### src/rtl/input_debouncer_pkg.sv
// Shared types and constants for the input debouncer.
//   deb_state_e            : per-channel debounce FSM state
//   DEBOUNCE_10MS_AT_50MHZ : default stability window (10 ms at 50 MHz)
//   PRESS_COUNT_WIDTH      : width of each optional per-channel press counter
package input_debouncer_pkg;

    typedef enum logic {
        STABLE   = 1'b0,
        COUNTING = 1'b1
    } deb_state_e;

    localparam int unsigned DEBOUNCE_10MS_AT_50MHZ = 500000;
    localparam int unsigned PRESS_COUNT_WIDTH      = 8;

endpackage

### src/rtl/debounce_channel.sv
// Single-bit debouncer: 2-flop synchronizer, stability counter, level register
// and one-cycle rise/fall pulses.
// Ports:
//   Clock   : core clock, rising edge
//   Reset   : synchronous, active-high
//   raw     : asynchronous raw pin level
//   level   : debounced level (registered)
//   rise    : one-cycle pulse on level 0->1 (registered)
//   fall    : one-cycle pulse on level 1->0 (registered)
//   event_c : combinational next-cycle rise|fall, lets the top register an
//             aggregate event flag that lines up with rise/fall
module debounce_channel
    import input_debouncer_pkg::*;
#(
    parameter int unsigned DEBOUNCE_CYCLES = DEBOUNCE_10MS_AT_50MHZ
) (
    input  logic Clock,
    input  logic Reset,
    input  logic raw,
    output logic level,
    output logic rise,
    output logic fall,
    output logic event_c
);

    localparam int unsigned         CNT_WIDTH = $clog2(DEBOUNCE_CYCLES);
    localparam logic [CNT_WIDTH-1:0] CNT_LAST = CNT_WIDTH'(DEBOUNCE_CYCLES - 1);

    logic                 sync1_q;
    logic                 sync2_q;
    deb_state_e           state_q;
    deb_state_e           state_d;
    logic [CNT_WIDTH-1:0] cnt_q;
    logic [CNT_WIDTH-1:0] cnt_d;
    logic                 level_d;
    logic                 rise_d;
    logic                 fall_d;

    // State, synchronizer and output registers.
    always_ff @(posedge Clock) begin
        if (Reset) begin
            sync1_q <= 1'b0;
            sync2_q <= 1'b0;
            state_q <= STABLE;
            cnt_q   <= '0;
            level   <= 1'b0;
            rise    <= 1'b0;
            fall    <= 1'b0;
        end else begin
            sync1_q <= raw;
            sync2_q <= sync1_q;
            state_q <= state_d;
            cnt_q   <= cnt_d;
            level   <= level_d;
            rise    <= rise_d;
            fall    <= fall_d;
        end
    end

    // Next-state: a change is accepted only after DEBOUNCE_CYCLES consecutive
    // samples that differ from the current level; the first mismatching sample
    // is counted as 1 on entry to COUNTING.
    always_comb begin
        state_d = state_q;
        cnt_d   = cnt_q;
        level_d = level;
        rise_d  = 1'b0;
        fall_d  = 1'b0;
        event_c = 1'b0;

        case (state_q)
            STABLE: begin
                cnt_d = '0;
                if (sync2_q != level) begin
                    state_d = COUNTING;
                    cnt_d   = CNT_WIDTH'(1);
                end
            end
            COUNTING: begin
                if (sync2_q == level) begin
                    state_d = STABLE;
                    cnt_d   = '0;
                end else if (cnt_q == CNT_LAST) begin
                    state_d = STABLE;
                    cnt_d   = '0;
                    level_d = sync2_q;
                    rise_d  = sync2_q;
                    fall_d  = ~sync2_q;
                end else begin
                    cnt_d = cnt_q + CNT_WIDTH'(1);
                end
            end
            default: begin
                state_d = STABLE;
                cnt_d   = '0;
            end
        endcase

        event_c = rise_d | fall_d;
    end

endmodule

### src/rtl/input_debouncer.sv
// Debounces WIDTH raw board inputs (buttons/switches) into clean levels and
// one-cycle edge pulses for the SoC core.
// Optional feature (macro INPUT_DEBOUNCER_PRESS_COUNT_EN): per-channel 8-bit
// saturating press counters on oPressCount, cleared by iCountClear.
// Ports:
//   Clock       : core clock, rising edge
//   Reset       : synchronous, active-high
//   iRaw        : asynchronous raw pin levels
//   oLevel      : debounced levels
//   oRise/oFall : one-cycle edge pulses per channel
//   oAnyEvent   : OR of all pulses, aligned with them
//   iCountClear : (optional) clear all press counters
//   oPressCount : (optional) 8-bit press count per channel, channel i at [8i+7:8i]
module input_debouncer
    import input_debouncer_pkg::*;
#(
    parameter int unsigned WIDTH           = 6,
    parameter int unsigned DEBOUNCE_CYCLES = DEBOUNCE_10MS_AT_50MHZ
) (
    input  logic             Clock,
    input  logic             Reset,
    input  logic [WIDTH-1:0] iRaw,
    output logic [WIDTH-1:0] oLevel,
    output logic [WIDTH-1:0] oRise,
    output logic [WIDTH-1:0] oFall,
    output logic             oAnyEvent
`ifdef INPUT_DEBOUNCER_PRESS_COUNT_EN
    ,
    input  logic                               iCountClear,
    output logic [WIDTH*PRESS_COUNT_WIDTH-1:0] oPressCount
`endif
);

    logic [WIDTH-1:0] event_c;

    // One independent debouncer per channel.
    for (genvar g = 0; g < WIDTH; g++) begin : g_ch
        debounce_channel #(
            .DEBOUNCE_CYCLES (DEBOUNCE_CYCLES)
        ) u_ch (
            .Clock   (Clock),
            .Reset   (Reset),
            .raw     (iRaw[g]),
            .level   (oLevel[g]),
            .rise    (oRise[g]),
            .fall    (oFall[g]),
            .event_c (event_c[g])
        );
    end

    // Registered from the channels' next-cycle pulses so it lines up with oRise/oFall.
    always_ff @(posedge Clock) begin
        if (Reset) begin
            oAnyEvent <= 1'b0;
        end else begin
            oAnyEvent <= |event_c;
        end
    end

`ifdef INPUT_DEBOUNCER_PRESS_COUNT_EN
    localparam int unsigned PCW = PRESS_COUNT_WIDTH;

    // Saturating press counters; clear wins over a same-cycle increment.
    always_ff @(posedge Clock) begin
        if (Reset || iCountClear) begin
            oPressCount <= '0;
        end else begin
            for (int i = 0; i < int'(WIDTH); i++) begin
                if (oRise[i] && (oPressCount[i*PCW +: PCW] != {PCW{1'b1}})) begin
                    oPressCount[i*PCW +: PCW] <= oPressCount[i*PCW +: PCW] + PCW'(1);
                end
            end
        end
    end
`endif

endmodule

### config.mk
export PLATFORM = ihp-sg13g2
export DESIGN_NAME = input_debouncer
export DESIGN_NICKNAME = d
export VERILOG_FILES = /design/src/rtl/input_debouncer_pkg.sv /design/src/rtl/debounce_channel.sv /design/src/rtl/input_debouncer.sv
export SDC_FILE = /design/constraint.sdc
export NUM_CORES = 1
export LEC_CHECK = 0
export ABC_AREA = 1
export BUFFER_PORTS_ARGS = -buffer_cell sg13g2_buf_2
export CAP_MARGIN = 5
export CORE_UTILIZATION = 60
export CTS_BUF_LIST = sg13g2_buf_16
export DETAILED_ROUTE_END_ITERATION = 8
export PLACE_DENSITY = 0.81
export SYNTH_ARGS = -nofsm -noshare
export SYNTH_HDL_FRONTEND = slang
export SYNTH_SLANG_ARGS = --single-unit
### constraint.sdc
create_clock -name Clock -period 2.3 [get_ports Clock]
set_input_delay 0.115 -clock Clock [delete_from_list [all_inputs] [get_ports Clock]]
set_output_delay 0.115 -clock Clock [all_outputs]
set_load 0.05 [all_outputs]
==> results.json, run 1 <==
{
  "cp_max_fo": 6,
  "pre_cts_slack_ps": 595,
  "critical_path.endpoint_type": "flop",
  "grt_pass1_wl_mm": 30.5,
  "critical_path_class": "reg -> reg",
  "placed_area_um2": 13700,
  "worst_ep_arrival_time_ps": 2000,
  "cts_made_buffers": 49,
  "coreArea_um2": 20100,
  "start_util_pct": 62.0,
  "dr.pass1.iters": 4,
  "syn_area_um2": 12500,
  "finalNetCount": 999,
  "drtAntennaViolNets": 0,
  "power_w": 0.00781,
  "syn_area_per_cell_um2": 16.1,
  "ys_seq_area_share_pct": 59.4,
  "clkPwrFrac_pct": 53.3,
  "fin_crit_sh_pct": 79.9,
  "ys_ff_latch": 151,
  "finalHoldViolCount": 0,
  "remaining_drc_errors": 0,
  "drv_cap": 0,
  "crit_required_ps": 2470,
  "fin_skew_ps": 7.88,
  "n_antenna_cell": 0,
  "vias_per_cell": 5.22,
  "num_rows": 37,
  "hp-class": "in -> reg",
  "violations": "fanout limit",
  "taps": 0,
  "rr_endpoint": "g_ch[2].u_ch.cnt_q[18]",
  "clock-root-buffer": "buf_16",
  "numPortBuffers": 26,
  "layout-drive-gt1-share_pct": 9.82,
  "cts.sinks": 151,
  "switchingPower_w": 0.00112,
  "multi_input_area_um2": 4190,
  "switching_share_pct": 14.3,
  "setup_violations": 0,
  "num_vias": 5206,
  "grt_use_total_pct": 8.06,
  "cell_internal_pwr_w": 0.00669,
  "fmax_mhz": 544,
  "timing.hold.ws_ps": 22.8,
  "finalCriticalPeriod_ps": 1840,
  "grt_max_degree": 17,
  "cp-startpoint": "g_ch[2].u_ch.cnt_q[0]",
  "leakage_nw": 372,
  "drv_fanout": 1,
  "area_growth_pct": 28.9,
  "cp-start-kind": "flop",
  "power_density_nw_per_um2": 487,
  "p_seq_share_pct": 45.9,
  "ff2ff_setup_slack_ps": 460,
  "grt_pass1_vias": 5252,
  "seq_area_um2": 7400,
  "yosys_warnings": 1,
  "comb_power_share_pct": 0.8,
  "cts_setup_buffers": 0,
  "overflow": 0,
  "path_clk_slew_ps": 20,
  "die-area_um2": 32100,
  "htree_num_levels": 5,
  "ys.flop_type": "dfrbpq_1",
  "cts_tree": "built",
  "cts_resized": 0,
  "die_width_um": 179,
  "fin_setup_tns_ps": 0,
  "tightest_slew_ps": 304,
  "min_from": "Reset",
  "fin_area_um2": 16000,
  "cts_buffer_depth": 3,
  "drt-wirelength-per-cell_um": 18.1,
  "dieHeight_um": 179,
  "reg2reg_from": "g_ch[2].u_ch.cnt_q[0]",
  "insertion_delay_ps": 290,
  "status": "finished, violations left",
  "rsz0062_at_grt": "no",
  "drv_slew": 0,
  "final.fill_count": 760,
  "critPathCapture": "g_ch[2].u_ch.cnt_q[18]",
  "drtIter0Drc": 236,
  "place.gp.congestion": 0.471,
  "setup_ws_ps": 462,
  "antenna_found_initial": 0,
  "peakVddDrop_v": 0.00834,
  "routed_wl_mm": 18.1,
  "ys_types": 27,
  "io_pins": 27,
  "slew_headroom_pct": 87.9,
  "netlist_instances": 772,
  "hpwl_mm": 12.3,
  "reg2reg_depth": 9
}
==> sequential cells by signal, summed over array words and instances (netlist names) <==
| name | flops |
|---|---|
| g_ch.u_ch.cnt_q | 114 |
| g_ch.u_ch.fall | 6 |
| g_ch.u_ch.level | 6 |
| g_ch.u_ch.rise | 6 |
| g_ch.u_ch.state_q | 6 |
| g_ch.u_ch.sync1_q | 6 |
| g_ch.u_ch.sync2_q | 6 |
| oAnyEvent | 1 |
==> cells in the final DEF, fill, tap and decap left out, drive strengths merged, types with 20 or more instances in the layout <==
cell type	instances
buf	90
dfrbpq	151
inv	127
nand2	63
nand3	20
nand4	29
nor2	152
nor2b	32
nor3	117
nor4	20
tiehi	151
==> synth_stat cells, drive strengths merged, types with 3 or more instances <==
cell,count,area (um^2)
inv,118,642
xnor2,6,87.1
a21oi,9,81.6
nor2b,32,301
and2,5,45.4
nor2,152,1110
nor3,117,1170
nand4,29,316
and3,3,38.1
nand2,63,468
nor4,20,218
nand3,20,181
dfrbpq,151,7400
nand2b,10,96.2
buf,29,210
==> worst max-delay path: stages, from the launching register on <==
cell and delay, ps:
dfrbpq_1 200, nand3_1 160, nor3_2 180, nand4_1 240, nor3_2 180, nand4_1 240
nor3_2 220, nand3_1 160, nand2b_2 50, nor2b_2 100
==> final cells by class <==
class                           instances  area share (%)
Tie cell                              151            6.83
Multi-Input combinational cell        473            26.1
Timing Repair Buffer                   47            2.76
Sequential cell                       151            46.1
Clock buffer                           49            13.9
Clock inverter                          9           0.305
Inverter                              118            4.00
==> power groups by stage <==
| stage | Clock (W) | Sequential [W] | Combinational [W] |
|---|---|---|---|
| 6_report | 0.00416 | 0.00358 | 0.0000638 |
| 5_1_grt | 0.00433 | 0.00358 | 0.0000747 |
| 4_1_cts | 0.00420 | 0.00358 | 0.0000585 |
| 3_5_place_dp | 0 | 0.00361 | 0.0000518 |
| 3_3_place_gp | 0 | 0.00361 | 0.0000512 |
| 2_1_floorplan | 0 | 0.00361 | 0.0000421 |
==> per-stage QoR <==
stage / utilization (%) / cells
after floorplan: - / 922
after global placement: 68.1 / 934
after detailed placement: 68.1 / 934
after CTS: 79.9 / 998
after global routing: 79.9 / 998
final: 79.9 / 998
==> worst min path at each step <==
stage / end / slack (ps) / cells past startpoint
global placement: g_ch[5].u_ch.sync2_q / 270 / 1
finish: g_ch[4].u_ch.fall / 20 / 2
CTS: g_ch[4].u_ch.fall / 10 / 2
global route: g_ch[4].u_ch.fall / 10 / 2
floorplan: g_ch[0].u_ch.sync1_q / 210 / 1
detailed placement: g_ch[5].u_ch.sync2_q / 270 / 1
==> logic make-up (layout without fill, tap and decap cells) <==
family,count (synthesis),after routing,synth area share [%]
DFF,151,151,59.4
and+or+nand+nor,454,454,32.0
xor gates and xnor gates,7,7,0.816
other,1,151,0.0583
buffers and inverters,147,223,6.85
AOI/OAI and AO/OA,12,12,0.904
==> what timing repair did <==
action	CTS	global route
endpoints found under the hold margin	6	0
setup endpoints to repair	0	0
hold buffers	6	0
==> layer usage <==
layer	wire, um	global-route usage (%)	vias to the layer above
Metal1	-	-	2898
Metal2	10400	21.1	2212
Metal3	7290	12.0	96
Metal4	440	0.0844	0
Metal5	0	0	-
Note: power is estimated with default switching activity, not from simulation.
==> inputs of run 2 (changes only) <==
--- a/config.mk
+++ b/config.mk
@@ -5,13 +5,13 @@
 export SDC_FILE = /design/constraint.sdc
 export NUM_CORES = 1
 export LEC_CHECK = 0
-export ABC_AREA = 1
+export ABC_AREA = 0
 export BUFFER_PORTS_ARGS = -buffer_cell sg13g2_buf_2
 export CAP_MARGIN = 5
-export CORE_UTILIZATION = 60
+export CORE_UTILIZATION = 55
 export CTS_BUF_LIST = sg13g2_buf_16
 export DETAILED_ROUTE_END_ITERATION = 8
-export PLACE_DENSITY = 0.81
+export PLACE_DENSITY = 0.78
 export SYNTH_ARGS = -nofsm -noshare
 export SYNTH_HDL_FRONTEND = slang
 export SYNTH_SLANG_ARGS = --single-unit
==> constraint.sdc (replaced) <==
create_clock -name Clock -period 1.5 [get_ports Clock]
set_input_delay 0.075 -clock Clock [delete_from_list [all_inputs] [get_ports Clock]]
set_output_delay 0.075 -clock Clock [all_outputs]
set_load 0.05 [all_outputs]
==> run 2 against run 1 <==
Effect of this change:
- the run still ends with fanout limit unresolved
- via count shrank 6.4%
- sequential share of layout area shrank 1.7 points
- first-iteration DRC count grew 15%
- hold slack lost 13 ps
- largest cell class unchanged
==> results.json, run 2 <==
{
  "status": "finished, violations left",
  "violations": "fanout limit",
  "muxShareOfSynthArea_pct": 0.677,
  "setup_ws_ps": 143,
  "netlist_instances": 725,
  "fin_crit_sh_pct": 90.5,
  "critical_path_class": "reg -> reg",
  "area_growth_pct": 24.4,
  "drtAntennaViolNets": 0,
  "finalHoldViolCount": 0,
  "start_util_pct": 57.0,
  "cp_max_fo": 6,
  "synth_most_common_cell": "dfrbpq_1",
  "clock-root-buffer": "buf_16",
  "n_antenna_cell": 0,
  "num_vias": 4872,
  "worst-path-buf-inv": 0,
  "taps": 0,
  "rsz0062_at_grt": "no",
  "drv_fanout": 1,
  "slew_headroom_pct": 87.6,
  "synthSimpleGateAreaFrac_pct": 25.5,
  "cell_internal_pwr_w": 0.0103,
  "path_clk_slew_ps": 20,
  "finalNetCount": 932,
  "cpLargestDelayFamily": "simple AND/OR/NAND/NOR gates",
  "ys_seq_area_share_pct": 55.2,
  "die_width_um": 191,
  "switchingPower_w": 0.00170,
  "die-area_um2": 36500,
  "pre_cts_slack_ps": 154,
  "largest_reg_flops": 114,
  "layout-drive-gt1-share_pct": 10.8,
  "regMostFlops": "g_ch.u_ch.cnt_q",
  "setup_violations": 0,
  "yosys_warnings": 1,
  "final_cell_mix": "151 x dfrbpq_1, 151 x tiehi, 113 x nor2_1, 65 x xor2_1, 49 x buf_16",
  "clkPwrFrac_pct": 53.2,
  "ys_ff_latch": 151,
  "max_stage_delay_ps": 340,
  "cts_tree": "built",
  "fin_setup_tns_ps": 0,
  "num_rows": 40,
  "crit_required_ps": 1670,
  "finalCriticalPeriod_ps": 1360,
  "grt_pass1_wl_mm": 29.5,
  "remaining_drc_errors": 0,
  "drt-wirelength-per-cell_um": 19.0,
  "synth.area.top_cells": "dfrbpq_1 55%, xor2_1 7.0%, nor2_1 6.1%, xnor2_1 5.1%, nand4_1 3.0%",
  "p_seq_share_pct": 46.0,
  "crit_path_cell_trace": "nand4_1 -> nor4_2 -> nand4_1 -> xor2_1 -> nor2_2",
  "yosys.area.top_type": "dfrbpq_1",
  "worst_ep_arrival_time_ps": 1520,
  "cts_made_buffers": 49,
  "cts_setup_buffers": 0,
  "vias_per_cell": 5.23,
  "critical_path.slowest_cell": "nor4_2",
  "drtIter0Drc": 271,
  "drv_cap": 0,
  "ys_types": 32,
  "comb_power_share_pct": 0.8,
  "leakage_nw": 550,
  "io_pins": 27,
  "ys.flop_type": "dfrbpq_1",
  "overflow": 0,
  "synthTopCellsByCount": "151 x dfrbpq_1, 113 x nor2_1, 65 x xor2_1, 47 x xnor2_1, 41 x nand3_1",
  "dieHeight_um": 191,
  "dr.pass1.iters": 4,
  "grt_use_total_pct": 6.91,
  "drv_slew": 0,
  "peakVddDrop_v": 0.0252,
  "fin_skew_ps": 4.49,
  "synth_comb_area_leader": "simple AND/OR/NAND/NOR gates",
  "utilization_pct": 70.9,
  "place.gp.congestion": 0.467,
  "switching_share_pct": 14.2,
  "htree_num_levels": 5,
  "tightest_slew_ps": 310,
  "grt_max_degree": 17,
  "cp-start-kind": "flop",
  "yosys.area.top_type_share_pct": 55.2,
  "coreArea_um2": 23500,
  "syn_area_per_cell_um2": 18.5,
  "grt_pass1_vias": 4978,
  "cts_buffer_depth": 3,
  "power_w": 0.0120,
  "syn_area_um2": 13400,
  "numPortBuffers": 26,
  "antenna_found_initial": 0,
  "fmax_mhz": 737,
  "power_density_nw_per_um2": 718,
  "synth_xor_area_share_pct": 12.1,
  "hpwl_mm": 12.2,
  "critical_path.endpoint_type": "flop",
  "cts.sinks": 151,
  "hp-class": "in -> reg",
  "insertion_delay_ps": 290,
  "synth_compound_area_share_pct": 0.948,
  "routed_wl_mm": 17.7,
  "crit_top_cell": "nand4_1"
}
## run 2: cell count changes after synthesis, moves of 9 or more
cell / before / now
and2_1: 5 / 24
and4_1: 1 / 13
buf_2: 0 / 13
buf_4: 0 / 9
inv_1: 118 / 29
nand2_1: 60 / 36
nand3_1: 20 / 41
nor2_1: 151 / 113
nor3_1: 102 / 7
nor3_2: 15 / 1
nor4_2: 0 / 15
or2_1: 1 / 10
xnor2_1: 6 / 47
xor2_1: 1 / 65
## run 2: power by group through the flow
stage / Clock [W] / Combinational (W) / Sequential [W]
after detailed placement: 0 / 0.0000801 / 0.00554
after global routing: 0.00664 / 0.000112 / 0.00550
after CTS: 0.00644 / 0.0000901 / 0.00550
after global placement: 0 / 0.0000791 / 0.00554
after floorplan: 0 / 0.0000705 / 0.00553
final: 0.00636 / 0.0000962 / 0.00550
## run 2: logic make-up (layout without fill, tap and decap cells)
kind of cell,count (synthesis),after routing
compound gates,13,13
xor+xnor,112,112
buf+inv,82,138
flops,151,151
mux,5,5
other cells,1,151
simple gates,361,361
## run 2: area by class of cell
class / count / area (um^2)
Tie cell: 151 / 1100
Clock buffer: 49 / 2220
Fill cell: 994 / 6850
Timing Repair Buffer: 51 / 475
Clock inverter: 9 / 49.0
Sequential cell: 151 / 7400
Multi-Input combinational cell: 491 / 5260
Inverter: 29 / 158
## run 2: routing by layer
| metal | routed length [um] | vias to the layer above | track usage [%] | part of all wire, % |
|---|---|---|---|---|
| Metal5 | 0 | - | 0 | 0 |
| Metal2 | 10300 | 2049 | 18.7 | 58 |
| Metal4 | 326 | 0 | 0.0855 | 1.8 |
| Metal1 | - | 2762 | - | - |
| Metal3 | 7010 | 61 | 9.88 | 40 |
## run 2: worst reg2reg max path: stages (launching register included)
cell and delay [ps]:
dfrbpq_1 230, nand4_1 290, nor4_2 340, nand4_1 190
xor2_1 130, nor2_2 60
## run 2: worst paths after layout
check,start,end,slack [ps],depth (start not counted)
worst min-delay path,Reset,g_ch[3].u_ch.level,10,2
worst max-delay path,g_ch[1].u_ch.cnt_q[0],g_ch[1].u_ch.cnt_q[17],140,5
worst min register to register,g_ch[2].u_ch.sync1_q,g_ch[2].u_ch.sync2_q,260,1
worst max register to register,g_ch[1].u_ch.cnt_q[0],g_ch[1].u_ch.cnt_q[17],140,5
## run 2: metrics by stage
| step | area [um^2] | hold WS [ps] | instances |
|---|---|---|---|
| after CTS | 16700 | 1.83 | 931 |
| after global placement | 14300 | 230 | 867 |
| final | 16700 | 10.0 | 931 |
| after global routing | 16700 | 2.47 | 931 |
| after floorplan | 14500 | 165 | 875 |
| after detailed placement | 14300 | 230 | 867 |
## run 2: what timing repair did
action                                 in CTS  in global routing
hold buffers                                6                  0
gates resized for setup                     0                  0
endpoints found under the hold margin       6                  0
==> inputs of run 3 (changes only) <==
--- a/config.mk
+++ b/config.mk
@@ -8,10 +8,13 @@
 export ABC_AREA = 0
 export BUFFER_PORTS_ARGS = -buffer_cell sg13g2_buf_2
 export CAP_MARGIN = 5
-export CORE_UTILIZATION = 55
+export CELL_PAD_IN_SITES_DETAIL_PLACEMENT = 0
+export CELL_PAD_IN_SITES_GLOBAL_PLACEMENT = 1
+export CORE_UTILIZATION = 46
 export CTS_BUF_LIST = sg13g2_buf_16
 export DETAILED_ROUTE_END_ITERATION = 8
-export PLACE_DENSITY = 0.78
+export PLACE_DENSITY_LB_ADDON = 0.1
+export SLEW_MARGIN = 15
 export SYNTH_ARGS = -nofsm -noshare
 export SYNTH_HDL_FRONTEND = slang
 export SYNTH_SLANG_ARGS = --single-unit
==> run 3 against run 2 <==
Effect of this change:
- the flow still finishes with violations (fanout limit)
- sequential share of layout area fell by 0.14 points
- design area rose by 0.32%
- critical path depth did not move
- first-iteration DRC count fell by 36%
- global-route usage fell by 0.79 points
- non-clock buffer count rose by 6
- sequential power barely moved
- hold slack improved by 240 ps
- clock power barely moved
- setup slack improved by 43 ps
- total power barely moved
- critical path type unchanged
- critical endpoint is now g_ch[5].u_ch.cnt_q[2]
==> results.json, run 3 (synthesized netlist as in run 2, its figures left out) <==
{
  "drt-metal2-wl_mm": 10.4,
  "insertion_delay_ps": 290,
  "place.gp.congestion": 0.470,
  "antenna_found_initial": 0,
  "cts_buffer_depth": 3,
  "dr.pass1.iters": 4,
  "fin_crit_sh_pct": 87.6,
  "grt_use_total_pct": 6.12,
  "finalNetCount": 938,
  "die_width_um": 206,
  "wl_metal4_um": 143,
  "grt_max_degree": 17,
  "die-area_um2": 42300,
  "htree_num_levels": 5,
  "drv_fanout": 1,
  "taps": 0,
  "drv_cap": 0,
  "slew_headroom_pct": 85.0,
  "overflow": 0,
  "finalHoldViolCount": 0,
  "switchingPower_w": 0.00170,
  "critical_path.slowest_cell": "nand3_1",
  "drtIter0Drc": 174,
  "area_growth_pct": 24.8,
  "drtAntennaViolNets": 0,
  "rsz0062_at_grt": "no",
  "largest_reg_flops": 114,
  "cp-start-kind": "flop",
  "hpwl_mm": 13.0,
  "reg2reg_from": "g_ch[5].u_ch.level",
  "power_density_nw_per_um2": 716,
  "critical_path.endpoint_type": "flop",
  "grt_pass1_vias": 5204,
  "drv_slew": 0,
  "path_clk_slew_ps": 20,
  "vias_per_cell": 5.23,
  "grt_pass1_wl_mm": 30.8,
  "tightest_slew_ps": 375,
  "cts.sinks": 151,
  "fin_area_um2": 16700,
  "p_seq_share_pct": 46.0,
  "peakVddDrop_v": 0.00649,
  "cts_tree": "built",
  "clkPwrFrac_pct": 53.2,
  "cell_internal_pwr_w": 0.0103,
  "cts_made_buffers": 49,
  "worst_ep_arrival_time_ps": 1480,
  "cp-startpoint": "g_ch[5].u_ch.level",
  "start_util_pct": 47.3,
  "fin_setup_tns_ps": 0,
  "finalCriticalPeriod_ps": 1310,
  "num_vias": 4904,
  "comb_power_share_pct": 0.8,
  "remaining_drc_errors": 0,
  "violations": "fanout limit",
  "max_stage_delay_ps": 370,
  "drt-wirelength-per-cell_um": 18.9,
  "placed_area_um2": 14300,
  "fin_skew_ps": 4.08,
  "hp-class": "reg -> reg",
  "leakage_nw": 832,
  "regMostFlops": "g_ch.u_ch.cnt_q",
  "min_from": "g_ch[4].u_ch.sync1_q",
  "wl_metal3_mm": 7.23,
  "io_pins": 27,
  "coreArea_um2": 28300,
  "switching_share_pct": 14.2,
  "setup_violations": 0,
  "crit_path_cell_trace": "xor2_1 -> nor2b_1 -> nand3_1 -> buf_1 -> nor2_1",
  "critical_path_class": "reg -> reg",
  "fmax_mhz": 761,
  "final_cell_mix": "151 x dfrbpq_1, 151 x tiehi, 113 x nor2_1, 65 x xor2_1, 49 x buf_16",
  "n_antenna_cell": 0,
  "num_rows": 44,
  "clock-root-buffer": "buf_16",
  "layout-drive-gt1-share_pct": 10.8,
  "dieHeight_um": 206,
  "cp_max_fo": 8,
  "status": "finished, violations left",
  "crit_required_ps": 1660,
  "numPortBuffers": 26,
  "routed_wl_mm": 17.7
}
## run 3: final timing paths
check | end | slack, ps | cells past startpoint
hold reg to reg | g_ch[4].u_ch.sync2_q | 250 | 1
setup reg to reg | g_ch[5].u_ch.cnt_q[2] | 190 | 5
hold / removal | g_ch[4].u_ch.sync2_q | 250 | 1
setup / recovery | g_ch[5].u_ch.cnt_q[2] | 190 | 5
## run 3: layout make-up
type	count	area [um^2]
fillers	1446	11600
multi-input cells	491	5260
flip-flops and latches	151	7400
clock buffers	49	2220
repair buffers	57	528
inverters	29	158
tie cells	151	1100
clock inverters	9	49.0
## run 3: layer usage
metal   vias up  share of wire, %  GRT usage (%)
Metal1     2769                 -              -
Metal2     2103                58           16.3
Metal3       32                41           8.92
Metal4        0              0.81              0
Metal5        -                 0              0
## run 3: worst max-delay path, delay by kind of cell, from the launching register on
family	cells	cell delay [ps]
and+or+nand+nor	3	630
DFF	1	220
buffers and inverters	1	190
xor gates and xnor gates	1	150
## run 3: repair_timing
action | 4_1_cts | 5_1_grt
hold endpoints to repair | 6 | 0
endpoints found under the setup margin | 0 | 0
hold buffers | 7 | 0
setup buffers | 0 | 0
resized for setup | 0 | 0
## run 3: stage by stage
stage	total power [W]	util (%)	hold slack, ps	cells	setup slack (ps)
after floorplan	0.00560	-	165	875	312
after global placement	0.00562	50.6	228	872	207
after detailed placement	0.00562	50.6	230	872	186
after CTS	0.0120	59.0	254	937	156
after global routing	0.0123	59.0	263	937	32.2
final	0.0120	59.0	254	937	186
## run 3: power by group through the flow
stage / Combinational (W) / Clock, W / Sequential, W
2_1_floorplan: 0.0000705 / 0 / 0.00553
3_3_place_gp: 0.0000811 / 0 / 0.00554
3_5_place_dp: 0.0000822 / 0 / 0.00554
4_1_cts: 0.0000934 / 0.00645 / 0.00550
5_1_grt: 0.000116 / 0.00664 / 0.00550
6_report: 0.0000985 / 0.00636 / 0.00550
